`src/rtl/tick_gen_multi.sv`:
```
// Multi-channel tick / clock-enable generator. Each channel runs its own
// terminal-count divider in periodic or one-shot mode and emits a tick and a square wave.
module tick_gen_multi #(
  parameter int                      NUM_CH    = 2,
  parameter int                      CNT_W     = 26,
  parameter logic [NUM_CH*CNT_W-1:0] DIV_INIT  = {26'd24_999, 26'd24_999_999},
  parameter logic [NUM_CH-1:0]       MODE_INIT = '0,
  parameter int                      CH_W      = 3
) (
  input  logic              clk,
  input  logic              rst,
  input  logic [NUM_CH-1:0] en,
  input  logic              sync,
  input  logic              cfg_we,
  input  logic [CH_W-1:0]   cfg_ch,
  input  logic [CNT_W-1:0]  cfg_div,
  input  logic              cfg_mode,
  output logic [NUM_CH-1:0] tick,
  output logic [NUM_CH-1:0] wave,
  output logic [NUM_CH-1:0] done,
  output logic              cfg_err
);

  localparam logic [31:0] NUM_CH_U = NUM_CH;

  logic cfg_bad;
  assign cfg_bad = cfg_we && (32'(cfg_ch) >= NUM_CH_U);

  always_ff @(posedge clk) begin
    if (rst) cfg_err <= 1'b0;
    else     cfg_err <= cfg_bad;
  end

  for (genvar i = 0; i < NUM_CH; i++) begin : g_ch
    logic [CNT_W-1:0] cnt_q;
    logic [CNT_W-1:0] div_q;
    logic             mode_q;
    logic             tick_q;
    logic             wave_q;
    logic             done_q;
    logic             wr_hit;
    logic             restart;

    assign wr_hit  = cfg_we && (cfg_ch == CH_W'(i));
    assign restart = sync || wr_hit;

    // A restart beats a coincident terminal count, so no tick leaks out of
    // a partially completed period.
    always_ff @(posedge clk) begin
      if (rst) begin
        cnt_q  <= '0;
        div_q  <= DIV_INIT[i*CNT_W +: CNT_W];
        mode_q <= MODE_INIT[i];
        tick_q <= 1'b0;
        wave_q <= 1'b0;
        done_q <= 1'b0;
      end else begin
        if (wr_hit) begin
          div_q  <= cfg_div;
          mode_q <= cfg_mode;
        end
        if (restart) begin
          cnt_q  <= '0;
          tick_q <= 1'b0;
          wave_q <= 1'b0;
          done_q <= 1'b0;
        end else if (!en[i] || done_q) begin
          tick_q <= 1'b0;
        end else if (cnt_q == div_q) begin
          cnt_q  <= '0;
          tick_q <= 1'b1;
          wave_q <= ~wave_q;
          if (mode_q) done_q <= 1'b1;
        end else begin
          cnt_q  <= cnt_q + 1'b1;
          tick_q <= 1'b0;
        end
      end
    end

    assign tick[i] = tick_q;
    assign wave[i] = wave_q;
    assign done[i] = done_q;
  end

endmodule

```
`config.mk`:
```
export PLATFORM = ihp-sg13g2
export DESIGN_NAME = tick_gen_multi
export DESIGN_NICKNAME = d
export VERILOG_FILES = /design/src/rtl/tick_gen_multi.sv
export SDC_FILE = /design/constraint.sdc
export NUM_CORES = 1
export LEC_CHECK = 0
export ABC_AREA = 1
export BUFFER_PORTS_ARGS = -buffer_cell sg13g2_buf_4
export CAP_MARGIN = 30
export CORE_ASPECT_RATIO = 0.6
export CORE_MARGIN = 20
export CORE_UTILIZATION = 45
export DETAILED_ROUTE_END_ITERATION = 16
export GPL_TIMING_DRIVEN = 0
export HOLD_SLACK_MARGIN = 0.08
export MAX_ROUTING_LAYER = Metal4
export PLACE_DENSITY_LB_ADDON = 0.12
export SYNTH_ARGS = -nofsm -noshare
export SYNTH_HDL_FRONTEND = slang
export SYNTH_SLANG_ARGS = --single-unit
```
`constraint.sdc`:
```
create_clock -name clk -period 1.5 [get_ports clk]
set_input_delay 0.075 -clock clk [delete_from_list [all_inputs] [get_ports clk]]
set_output_delay 0.075 -clock clk [all_outputs]
set_load 0.02 [all_outputs]
```
[Yosys cells after proc, flatten, opt, wreduce, memory -nomap -nowiden]
Index checks and enable logic that the tools add are counted.
Operators by class
  $add $sub $neg: 2
  $mul: 0
  div/mod/pow operators: 0
  order comparisons: 1
  eq/ne operators: 3
  shift-type cells: 0
  mux-type cells: 4
  bitwise logic cells: 4
  reductions and logical operators: 18
Operators by type and width (number)
  $add 26x1->26 const B: 2
  $eq 26x26->1: 2
  $mux 26: 2
  $reduce_and 3->1: 2
  $reduce_or 3->1: 2
  $logic_or 1x1->1: 4
  $not 1->1: 4
  $reduce_and 2->1: 2
  $reduce_or 2->1: 2
  $eq 3x1->1 const B: 1
  $ge 3x2->1 const B: 1
  $logic_and 1x1->1: 3
  $logic_not 3->1: 1
  $logic_not 1->1: 2
  $mux 1: 2
Word-level totals
  register bits after elaboration: 113
  latch bits: 0
  memory bits (writable): 0
  ROM bits: 0
  input bits: 36
  output and inout port bits: 7
  logic and storage cells: 45
  memories: 0

[Logic depth before layout (Yosys ltp)]
Gate-level depths: netlist of the first run.
  depth after elaboration: 4
  depth in mapped cells: 16
  depth with buffers taken out: 15

[Least setup slack after synthesis of the first run]
OpenSTA, ideal clock, no wires.
  path type: reg2reg
  start point: register g_ch[0].done_q
  end point: register g_ch[0].cnt_q[19]
  library setup time: 0.119 ns
  arrival: 1.342 ns
  required time: 1.381 ns
  setup slack: 0.039 ns
  stages on the path, launching flop included: 11
  path buffers: 0
  path through: dfrbpq_1 > inv_4 > nand2_2 > nor3_2 > nand4_1 > nor3_2 > nand4_1 > nor3_2 > nand3_1 > nand2b_2 > nor2b_2
Between the ends
  cells in the longest elaborated chain, start to end: 1
RTL lines
  from (decl): RTL line 40  | logic done_q;
  from (signal assigned): RTL line 56  | done_q <= 1'b0;
  from (signal assigned): RTL line 66  | done_q <= 1'b0;
  from (signal assigned): RTL line 73  | if (mode_q) done_q <= 1'b1;
  $logic_or 1x1->1: RTL line 67  | end else if (!en[i] || done_q) begin
  to (signal assigned): RTL line 75  | cnt_q <= cnt_q + 1'b1;
  to (decl): RTL line 35  | logic [CNT_W-1:0] cnt_q;
No other way between the ends.
A chain may end at the register's enable or synchronous reset.

[Worst setup path after layout of the first run]
  start point: register g_ch[0].cnt_q[4]
  end point: register g_ch[0].cnt_q[19]
Between the ends
  cells in the longest elaborated chain, start to end: 2
  elaborated cells on any way between the ends: 3
  classes of those cells: add/sub: 1; eq/ne: 1; mux: 1
RTL lines
  $add 26x1->26 / $eq 26x26->1 (equally long branches): RTL line 75, 69
  $mux 26 *: RTL line 69  | end else if (cnt_q == div_q) begin
Mark *: on every way between the ends. The rest lies on a longest branch, timed or not.

==> flow_summary.yaml, run 1 <==
route:
  dr_wl_metal4_um: 925
  routedWlPerCell_um: 25.0
  viasPerCell: 5.29
  dr.pass1.iters: 4
  drc: 0
  dr_total_vias: 5547
  ant_nets: 0
  drt_wl_total_mm: 26.2
  wl_metal2_mm: 12.4
  wl_metal3_mm: 12.9
  dr.first_iter.drc_count: 270
clock_tree:
  cts-htree-levels: 5
  clock_sinks: 113
  clk_pin_slew_ns: 0.02
  cts_tree: "built"
  cts_inserted_buffers: 49
  cts-root-buf: "buf_8"
  clk_path_buf_depth: 3
  worstSkewPairLatency_ns: 0.37
setup_path:
  crit_path_max_incr_delay_ns: 0.23
  cp_data_arrival_time_ns: 1.85
  startpoint_type: "register"
  ff2ff_setup_slack_ns: -0.10
  crit_slowest_cell: "dfrbpq_1"
  worstSetupPathType: "register to register"
  cpMostUsedCell: "nor3_2"
  critPathMaxFanout: 4
  end_kind: "register"
  path_cells: "nand2_1, nor3_2, nand4_1, buf_1, nor3_2, nand4_1, buf_2, nor3_2, nand3_1, nand2b_2, nor2b_2"
  cp.required_ns: 1.74
  crit_buf_inv: 2
  crit_family: "simple AND/OR/NAND/NOR gates"
logic_synthesis:
  ys_types: 30
  netlist_area_um2: 10000
  synthTopCellsByCount: "dfrbpq_1, inv_1, nor2_1, a21oi_1, o21ai_1"
  synthFlopType: "dfrbpq_1"
  synthMostInstantiatedCell: "dfrbpq_1"
  yosys_warnings: 1
  synthesis.instances: 633
  synth.yosys.seq_area_share_pct: 55.1
  synth-seq-cells: 113
  synth_area_leaders: "dfrbpq_1, a21oi_1, o21ai_1, nor2_1, inv_1"
  postSynthAreaPerCell_um2: 15.9
  yosysTopAreaCellShare_pct: 55.1
  synth_area_leader_cell: "dfrbpq_1"
grt:
  antenna_found_initial: 0
  grt_pass1_wl_mm: 38.8
  grt_max_degree: 17
  grt_overflow: 0
  grt_pass1_vias: 5902
  grt_usage_pct: 13.1
sta:
  setup_violations: 47
  min_period_ns: 1.60
  worst_pin_slew_ns: 0.235
  setup_ws_ns: -0.105
  rsz0062_at_grt: "yes"
  fin_crit_sh_pct: 107
  fmax_mhz: 623
  slew_violations: 0
  drv_fanout: 1
  finClkSkew_ns: 0.00687
  slew_headroom_pct: 90.6
  hold_violations: 0
place:
  hpwl_mm: 17.4
  pre_cts_slack_ns: -0.646
  io_buffers: 42
  placed_area_um2: 11600
  dp.cells: 810
  gp_congestion: 0.638
die:
  die_x_um: 233
  num_rows: 29
  die_h_um: 156
  core_area_um2: 21100
  io_pins: 43
  dieArea_um2: 36300
  start_util_pct: 47.6
  taps: 0
power:
  comb_power_share_pct: 4.5
  swShare_pct: 16.9
  peakVddDrop_mv: 11.3
  p_sw_mw: 1.51
  p_per_area_nw_per_um2: 575
  power_leakage_nw: 473
  power_mw: 8.96
  clock_power_share_pct: 49.8
  p_int_mw: 7.45
  power_frac_seq_pct: 45.7
finish:
  drive_gt1_share_pct: 22.6
  stdcell_area_um2: 15600
  antenna_cells: 0
  final_core_util_pct: 73.8
  layout.nets: 1071
  n_fill_cell: 915
  area_growth_pct: 55.1
  layoutNonFillerInstCount: 1048
hold_path:
  hold_class: "primary input to register"
outcome:
  outcome: "complete, but fails checks"
  violations: "max-fanout violations, negative setup slack"
flow_run:
  max-cap-violations: 0
-- logic make-up (layout without fill, tap and decap cells) --
kind of cell | count (synthesis) | count (layout) | synth area share [%]
flops | 113 | 113 | 55.1
compound gates | 136 | 136 | 12.6
other cells | 1 | 113 | 0.0723
buf+inv | 122 | 425 | 7.28
simple gates | 220 | 220 | 19.0
mux | 1 | 1 | 0.181
xor+xnor | 40 | 40 | 5.78
-- tightest hold or removal path, cell delays in order --
cell     delay (ns)
buf_4          0.07
nor4_1         0.04
buf_1          0.13
o21ai_1        0.11
a21oi_1        0.03
-- sequential cells by signal (all words and copies together) (netlist names) --
| name | cells |
|---|---|
| g_ch.div_q | 52 |
| cfg_err | 1 |
| g_ch.done_q | 2 |
| g_ch.mode_q | 2 |
| g_ch.cnt_q | 52 |
| g_ch.wave_q | 2 |
| g_ch.tick_q | 2 |
-- metal layers --
| layer | GRT usage, % | share of wire [%] | up-vias |
|---|---|---|---|
| Metal2 | 20.3 | 47 | 2498 |
| Metal5 | - | 0 | - |
| Metal4 | 0.444 | 3.5 | 0 |
| Metal3 | 17.1 | 49 | 159 |
| Metal1 | - | - | 2890 |
-- area by class of cell --
class,count,area (um2),area share (%)
inverter,94,557,3.58
buffer,27,285,1.83
multi-input combinational,397,4120,26.5
timing repair buffer,240,2640,16.9
clock buffer,49,1500,9.65
sequential,113,5570,35.8
tie,113,820,5.26
clock inverter,15,81.6,0.524
-- path summary, 6_finish.rpt --
kind / startpoint / to / cells past startpoint
min: cfg_ch[1] / g_ch[0].div_q[25] / 5
min reg2reg: g_ch[1].div_q[24] / g_ch[1].div_q[24] / 2
max reg2reg: g_ch[0].cnt_q[4] / g_ch[0].cnt_q[19] / 11
max: g_ch[0].cnt_q[4] / g_ch[0].cnt_q[19] / 11
-- power by group through the flow --
stage / Sequential [mW] / Clock [mW] / Combinational (mW)
2_1_floorplan: 4.11 / 0 / 0.136
3_3_place_gp: 4.12 / 0 / 0.239
3_5_place_dp: 4.12 / 0 / 0.256
4_1_cts: 4.09 / 4.46 / 0.338
5_1_grt: 4.10 / 4.65 / 0.433
6_report: 4.10 / 4.46 / 0.402
-- what timing repair did --
| item | in CTS | in global routing |
|---|---|---|
| hold buffers | 32 | 0 |
| endpoints found under the setup margin | 46 | 64 |
| gates resized for setup | 57 | 97 |
| endpoints found under the hold margin | 69 | 0 |
| setup buffers | 128 | 75 |
| pin swaps | 32 | 55 |
-- metrics by stage --
step                TNS, ns  hold slack [ns]
finish                -2.40            0.136
global route          -7.44            0.143
CTS                  -0.994            0.133
detailed placement   -13.30            0.251
global placement      -9.13            0.245
floorplan                 0            0.174
-- cells in the final DEF, fill, tap and decap left out, types with 9 or more instances in the layout --
| master | Yosys | routed |
|---|---|---|
| a22oi_1 | 9 | 9 |
| buf_4 | 1 | 44 |
| dfrbpq_2 | 0 | 20 |
| nand4_1 | 18 | 18 |
| nor3_2 | 4 | 33 |
| inv_2 | 1 | 12 |
| xor2_1 | 11 | 11 |
| buf_2 | 1 | 18 |
| nand2_2 | 3 | 14 |
| nor3_1 | 50 | 21 |
| dfrbpq_1 | 113 | 93 |
| buf_1 | 26 | 160 |
| nor2_2 | 1 | 20 |
| nand2_1 | 31 | 20 |
| buf_16 | 0 | 22 |
| tiehi | 1 | 113 |
| dlygate4sd3_1 | 0 | 32 |
| nor2_1 | 73 | 54 |
| inv_1 | 92 | 94 |
| buf_8 | 0 | 40 |
| xnor2_1 | 29 | 29 |
| a21oi_1 | 63 | 61 |
| nand3_1 | 13 | 13 |
| o21ai_1 | 62 | 62 |
(Power assumes the default switching activity.)
==> inputs of run 2 (changes only) <==
--- a/config.mk
+++ b/config.mk
@@ -10,7 +10,7 @@
 export CAP_MARGIN = 30
 export CORE_ASPECT_RATIO = 0.6
 export CORE_MARGIN = 20
-export CORE_UTILIZATION = 45
+export CORE_UTILIZATION = 54
 export DETAILED_ROUTE_END_ITERATION = 16
 export GPL_TIMING_DRIVEN = 0
 export HOLD_SLACK_MARGIN = 0.08
==> flow_summary.yaml, run 2 (synthesized netlist as in run 1, its figures left out) <==
outcome:
  outcome: "complete, but fails checks"
  violations: "max-fanout violations, negative setup slack"
sta:
  setup_violations: 30
  fin_crit_sh_pct: 113
  worst_pin_slew_ns: 0.260
  fmax_mhz: 588
  hold_violations: 0
  slew_violations: 0
  slew_headroom_pct: 89.6
  drv_fanout: 1
  finalSetupTns_ns: -2.62
  setup_ws_ns: -0.200
  rsz0062_at_grt: "yes"
  finClkSkew_ns: 0.00710
  min_period_ns: 1.70
route:
  wl_metal3_mm: 13.1
  drt_wl_total_mm: 27.4
  drc: 0
  routedWlPerCell_um: 27.0
  dr_wl_metal4_mm: 1.70
  wl_metal2_mm: 12.5
  dr_total_vias: 5826
  viasPerCell: 5.74
  dr.pass1.iters: 5
  dr.first_iter.drc_count: 507
  ant_nets: 0
setup_path:
  r2r-start: "g_ch[0].cnt_q[1]"
  end_kind: "register"
  ff2ff_setup_slack_ns: -0.20
  r2r_end: "g_ch[0].cnt_q[18]"
  cp.required_ns: 1.75
  cp_data_arrival_time_ns: 1.95
  worstSetupPathType: "register to register"
  startpoint_type: "register"
  ff2ff_path_depth: 11
  critPathMaxFanout: 4
power:
  comb_power_share_pct: 4.3
  p_int_mw: 7.43
  power_leakage_nw: 315
  power_frac_seq_pct: 45.8
  clock_power_share_pct: 49.9
  p_sw_mw: 1.52
  swShare_pct: 16.9
  peakVddDrop_mv: 18.2
  p_per_area_nw_per_um2: 586
grt:
  grt_pass1_vias: 5814
  grt_max_degree: 17
  grt_use_metal3_pct: 19.1
  grt_pass1_wl_mm: 39.0
  metal4_usage_pct: 0.453
  use_metal2_pct: 24.1
  grt_usage_pct: 15.0
  antenna_found_initial: 0
  grt_overflow: 0
  grt_busiest_layer: "Metal2"
finish:
  layout.nets: 1038
  final_common_cell: "buf_1"
  area_growth_pct: 52.1
  layoutNonFillerInstCount: 1015
  drive_gt1_share_pct: 22.9
  stdcell_area_um2: 15300
  antenna_cells: 0
  final_cell_mix: "buf_1, tiehi, inv_1, dfrbpq_1"
  reg.largest.list: "g_ch.cnt_q x52, g_ch.div_q x52"
clock_tree:
  cts-htree-levels: 5
  clk_pin_slew_ns: 0.02
  cts_inserted_buffers: 49
  cts-root-buf: "buf_8"
  clock_sinks: 113
  cts_tree: "built"
  clk_path_buf_depth: 3
  worstSkewPairLatency_ns: 0.37
die:
  dieArea_um2: 31500
  taps: 0
  io_pins: 43
  start_util_pct: 56.0
  core_area_um2: 17900
  die_x_um: 216
  die_h_um: 146
  num_rows: 27
place:
  hpwl_mm: 16.8
  placed_area_um2: 11600
  io_buffers: 42
  gp_congestion: 0.655
  dp.cells: 810
flow_run:
  max-cap-violations: 0
hold_path:
  hp-start: "en[1]"
  hold_end: "g_ch[1].cnt_q[24]"
  hold_class: "primary input to register"
  whs_path_depth: 5
## run 2: cell count changes in the layout (fill, tap and decap cells not counted), moves of 2 or more
cell      change
buf_1        -44
nor3_1        +8
nor3_2        -8
buf_2         +7
buf_8         +5
buf_16        -3
dfrbpq_1      +3
dfrbpq_2      -3
inv_1         +3
inv_2         -3
nor2_1        +3
nor2_2        -3
nor4_1        -2
nor4_2        +2
## run 2: repair_timing
item	CTS	global route
resized for setup	57	96
pin swaps	38	41
hold endpoints to repair	69	0
setup buffers	124	62
endpoints found under the setup margin	48	58
hold buffers	33	0
## run 2: worst max-delay path by stage
| stage | from | endpoint | cells after the start |
|---|---|---|---|
| detailed placement | cfg_ch[2] | g_ch[1].cnt_q[13] | 14 |
| floorplan | g_ch[0].done_q | g_ch[0].cnt_q[19] | 10 |
| finish | g_ch[0].cnt_q[1] | g_ch[0].cnt_q[18] | 11 |
| global route | g_ch[0].cnt_q[1] | g_ch[0].cnt_q[18] | 11 |
| CTS | g_ch[0].cnt_q[0] | g_ch[0].cnt_q[19] | 10 |
| global placement | g_ch[1].cnt_q[5] | g_ch[1].cnt_q[13] | 12 |
## run 2: per-layer routing
| metal | part of all wire [%] | vias up |
|---|---|---|
| Metal2 | 46 | 2700 |
| Metal3 | 48 | 302 |
| Metal5 | 0 | - |
| Metal1 | - | 2824 |
| Metal4 | 6.2 | 0 |
## run 2: through the flow
step | setup WS [ns] | util, % | hold WS (ns) | total power, mW
after floorplan | 0.0392 | - | 0.174 | 4.25
after global placement | -0.351 | 63.9 | 0.245 | 4.36
after detailed placement | -0.636 | 64.9 | 0.251 | 4.37
after CTS | -0.149 | 82.0 | 0.0907 | 8.86
after global routing | -0.305 | 85.2 | 0.120 | 9.14
final | -0.200 | 85.2 | 0.136 | 8.95
## run 2: critical path: stages, from the launching register on
cell and delay [ns]:
dfrbpq_1 0.23, nand3_1 0.14, nor3_2 0.11, nand4_1 0.18, nor3_2 0.16, nand4_1 0.13, buf_4 0.12, nor3_2 0.17
buf_1 0.13, and2_1 0.12, nor2_2 0.04, nor2_1 0.05
## run 2: cell type report
cell class	count	area (um2)
buffer	27	241
clock buffer	49	1500
sequential	113	5570
inverter	94	552
multi-input combinational	397	4070
clock inverter	15	81.6
tie	113	820
timing repair buffer	207	2440
fill	568	2650
## run 2: power groups by stage
stage | combinational, mW | sequential, mW | clock, mW
floorplan | 0.136 | 4.11 | 0
global placement | 0.237 | 4.12 | 0
detailed placement | 0.255 | 4.12 | 0
CTS | 0.337 | 4.09 | 4.43
global route | 0.416 | 4.10 | 4.63
finish | 0.389 | 4.09 | 4.47
==> inputs of run 3 (changes only) <==
--- a/config.mk
+++ b/config.mk
@@ -9,13 +9,14 @@
 export BUFFER_PORTS_ARGS = -buffer_cell sg13g2_buf_4
 export CAP_MARGIN = 30
 export CORE_ASPECT_RATIO = 0.6
-export CORE_MARGIN = 20
+export CORE_MARGIN = 25
 export CORE_UTILIZATION = 54
 export DETAILED_ROUTE_END_ITERATION = 16
 export GPL_TIMING_DRIVEN = 0
 export HOLD_SLACK_MARGIN = 0.08
 export MAX_ROUTING_LAYER = Metal4
 export PLACE_DENSITY_LB_ADDON = 0.12
+export REMOVE_ABC_BUFFERS = 1
 export SYNTH_ARGS = -nofsm -noshare
 export SYNTH_HDL_FRONTEND = slang
 export SYNTH_SLANG_ARGS = --single-unit
==> flow_summary.yaml, run 3 (synthesized netlist as in run 1, its figures left out) <==
setup_path:
  critPathMaxFanout: 5
  crit_path_max_incr_delay_ns: 0.18
  cp_data_arrival_time_ns: 1.97
  end_kind: "register"
  crit_slowest_cell: "dfrbpq_2"
  ff2ff_path_depth: 13
  r2r_end: "g_ch[0].cnt_q[19]"
  r2r-start: "g_ch[0].cnt_q[2]"
  ff2ff_setup_slack_ns: -0.22
  crit_family: "simple AND/OR/NAND/NOR gates"
  path_cells: "nand3_1, buf_1, nor3_2, nand4_1, buf_2, nor3_2, nand4_1, buf_2, nor3_2, buf_2, nand3_1, nand2b_2, nor2b_2"
  cp.required_ns: 1.74
  path_depth: 13
  startpoint_type: "register"
  crit_buf_inv: 4
  worstSetupPathType: "register to register"
clock_tree:
  clk_pin_slew_ns: 0.02
  cts_tree: "built"
  worstSkewPairLatency_ns: 0.37
  cts-htree-levels: 5
  cts_inserted_buffers: 49
  clk_path_buf_depth: 3
  cts-root-buf: "buf_8"
  clock_sinks: 113
finish:
  n_fill_cell: 597
  stdcell_area_um2: 15000
  final_core_util_pct: 84.0
  layout.nets: 1008
  antenna_cells: 0
  final_cell_mix: "tiehi, dfrbpq_1, inv_1, buf_1"
  area_growth_pct: 49.6
  final_common_cell: "tiehi"
  reg.largest.list: "g_ch.cnt_q x52, g_ch.div_q x52"
  drive_gt1_share_pct: 21.2
sta:
  slew_violations: 0
  worst_pin_slew_ns: 0.390
  fmax_mhz: 580
  drv_fanout: 1
  slew_headroom_pct: 84.4
  setup_ws_ns: -0.224
  finalSetupTns_ns: -3.43
  rsz0062_at_grt: "yes"
  whs_ns: 0.153
  setup_violations: 36
  fin_crit_sh_pct: 115
  finClkSkew_ns: 0.00528
  hold_violations: 0
  min_period_ns: 1.72
die:
  die_h_um: 156
  num_rows: 27
  core_area_um2: 17900
  die_x_um: 226
  io_pins: 43
  start_util_pct: 56.2
  dieArea_um2: 35200
  taps: 0
power:
  p_int_mw: 7.44
  power_frac_seq_pct: 45.8
  p_per_area_nw_per_um2: 594
  clock_power_share_pct: 49.8
  swShare_pct: 16.7
  power_mw: 8.93
  p_sw_mw: 1.49
  comb_power_share_pct: 4.3
  power_leakage_nw: 319
  peakVddDrop_mv: 9.90
route:
  routedWlPerCell_um: 25.6
  ant_nets: 0
  drt_wl_total_mm: 25.2
  drc: 0
  dr.first_iter.drc_count: 434
  dr.pass1.iters: 5
  viasPerCell: 5.59
  dr_total_vias: 5506
hold_path:
  hold_end: "g_ch[0].div_q[7]"
  hp-start: "cfg_ch[0]"
  whs_path_depth: 4
  hold_class: "primary input to register"
grt:
  grt_overflow: 0
  grt_pass1_wl_mm: 36.3
  grt_pass1_vias: 5447
  grt_max_degree: 17
  antenna_found_initial: 0
  grt_usage_pct: 12.5
place:
  gp_congestion: 0.663
  io_buffers: 42
  hpwl_mm: 15.9
  placed_area_um2: 11500
flow_run:
  max-cap-violations: 0
outcome:
  violations: "max-fanout violations, negative setup slack"
  outcome: "complete, but fails checks"
run 3: cell types whose count changed in the layout (fill, tap and decap cells not counted), moves of 3 or more:
cell	previous run	this run
inv_2	9	6
dfrbpq_1	96	105
buf_1	116	95
dfrbpq_2	17	8
buf_4	45	42
inv_1	97	100
buf_2	25	17
run 3: how the worst max path moves through the flow:
| stage | startpoint | end | slack, ns |
|---|---|---|---|
| finish | g_ch[0].cnt_q[2] | g_ch[0].cnt_q[19] | -0.22 |
| floorplan | cfg_ch[2] | g_ch[0].div_q[13] | -1.35 |
| detailed placement | cfg_ch[2] | g_ch[1].cnt_q[12] | -0.81 |
| global placement | cfg_we | g_ch[0].div_q[5] | -2.39 |
| CTS | g_ch[0].cnt_q[0] | g_ch[0].cnt_q[19] | -0.22 |
| global route | g_ch[0].cnt_q[0] | g_ch[0].cnt_q[19] | -0.35 |
run 3: timing repair:
item / CTS / global route
resized for setup: 42 / 83
endpoints found under the setup margin: 49 / 52
hold buffers: 35 / 0
setup buffers: 62 / 59
endpoints found under the hold margin: 72 / 0
pin swaps: 18 / 32
run 3: cell type report:
| cell class | instances | area [um2] | area share [%] |
|---|---|---|---|
| clock inverters | 15 | 81.6 | 0.544 |
| multi-input cells | 397 | 4100 | 27.3 |
| clock buffers | 49 | 1500 | 10.0 |
| repair buffers | 204 | 2420 | 16.1 |
| tie cells | 113 | 820 | 5.46 |
| flip-flops and latches | 113 | 5550 | 37.0 |
| inverters | 94 | 546 | 3.64 |
run 3: worst min-delay path, cell delays in order:
cell and delay [ns]:
buf_4 0.07, nor4_2 0.08, buf_1 0.14, a21oi_1 0.09
run 3: through the flow:
step | worst slack (ns) | instances
global placement | -2.39 | 759
floorplan | -1.35 | 717
detailed placement | -0.810 | 791
global route | -0.345 | 985
finish | -0.224 | 985
CTS | -0.217 | 945
run 3: routing by layer:
| layer | up-vias | global-route usage [%] | wire length, um |
|---|---|---|---|
| Metal1 | 2766 | - | - |
| Metal2 | 2501 | 21.5 | 12600 |
| Metal3 | 239 | 15.1 | 11500 |
| Metal4 | 0 | 0.139 | 1160 |
| Metal5 | - | - | 0 |
run 3: power by group through the flow:
stage / sequential [mW] / clock [mW] / combinational (mW)
3_3_place_gp: 4.12 / 0 / 0.224
5_1_grt: 4.09 / 4.66 / 0.419
6_report: 4.09 / 4.45 / 0.387
3_5_place_dp: 4.12 / 0 / 0.244
4_1_cts: 4.09 / 4.44 / 0.320
2_1_floorplan: 4.11 / 0 / 0.126
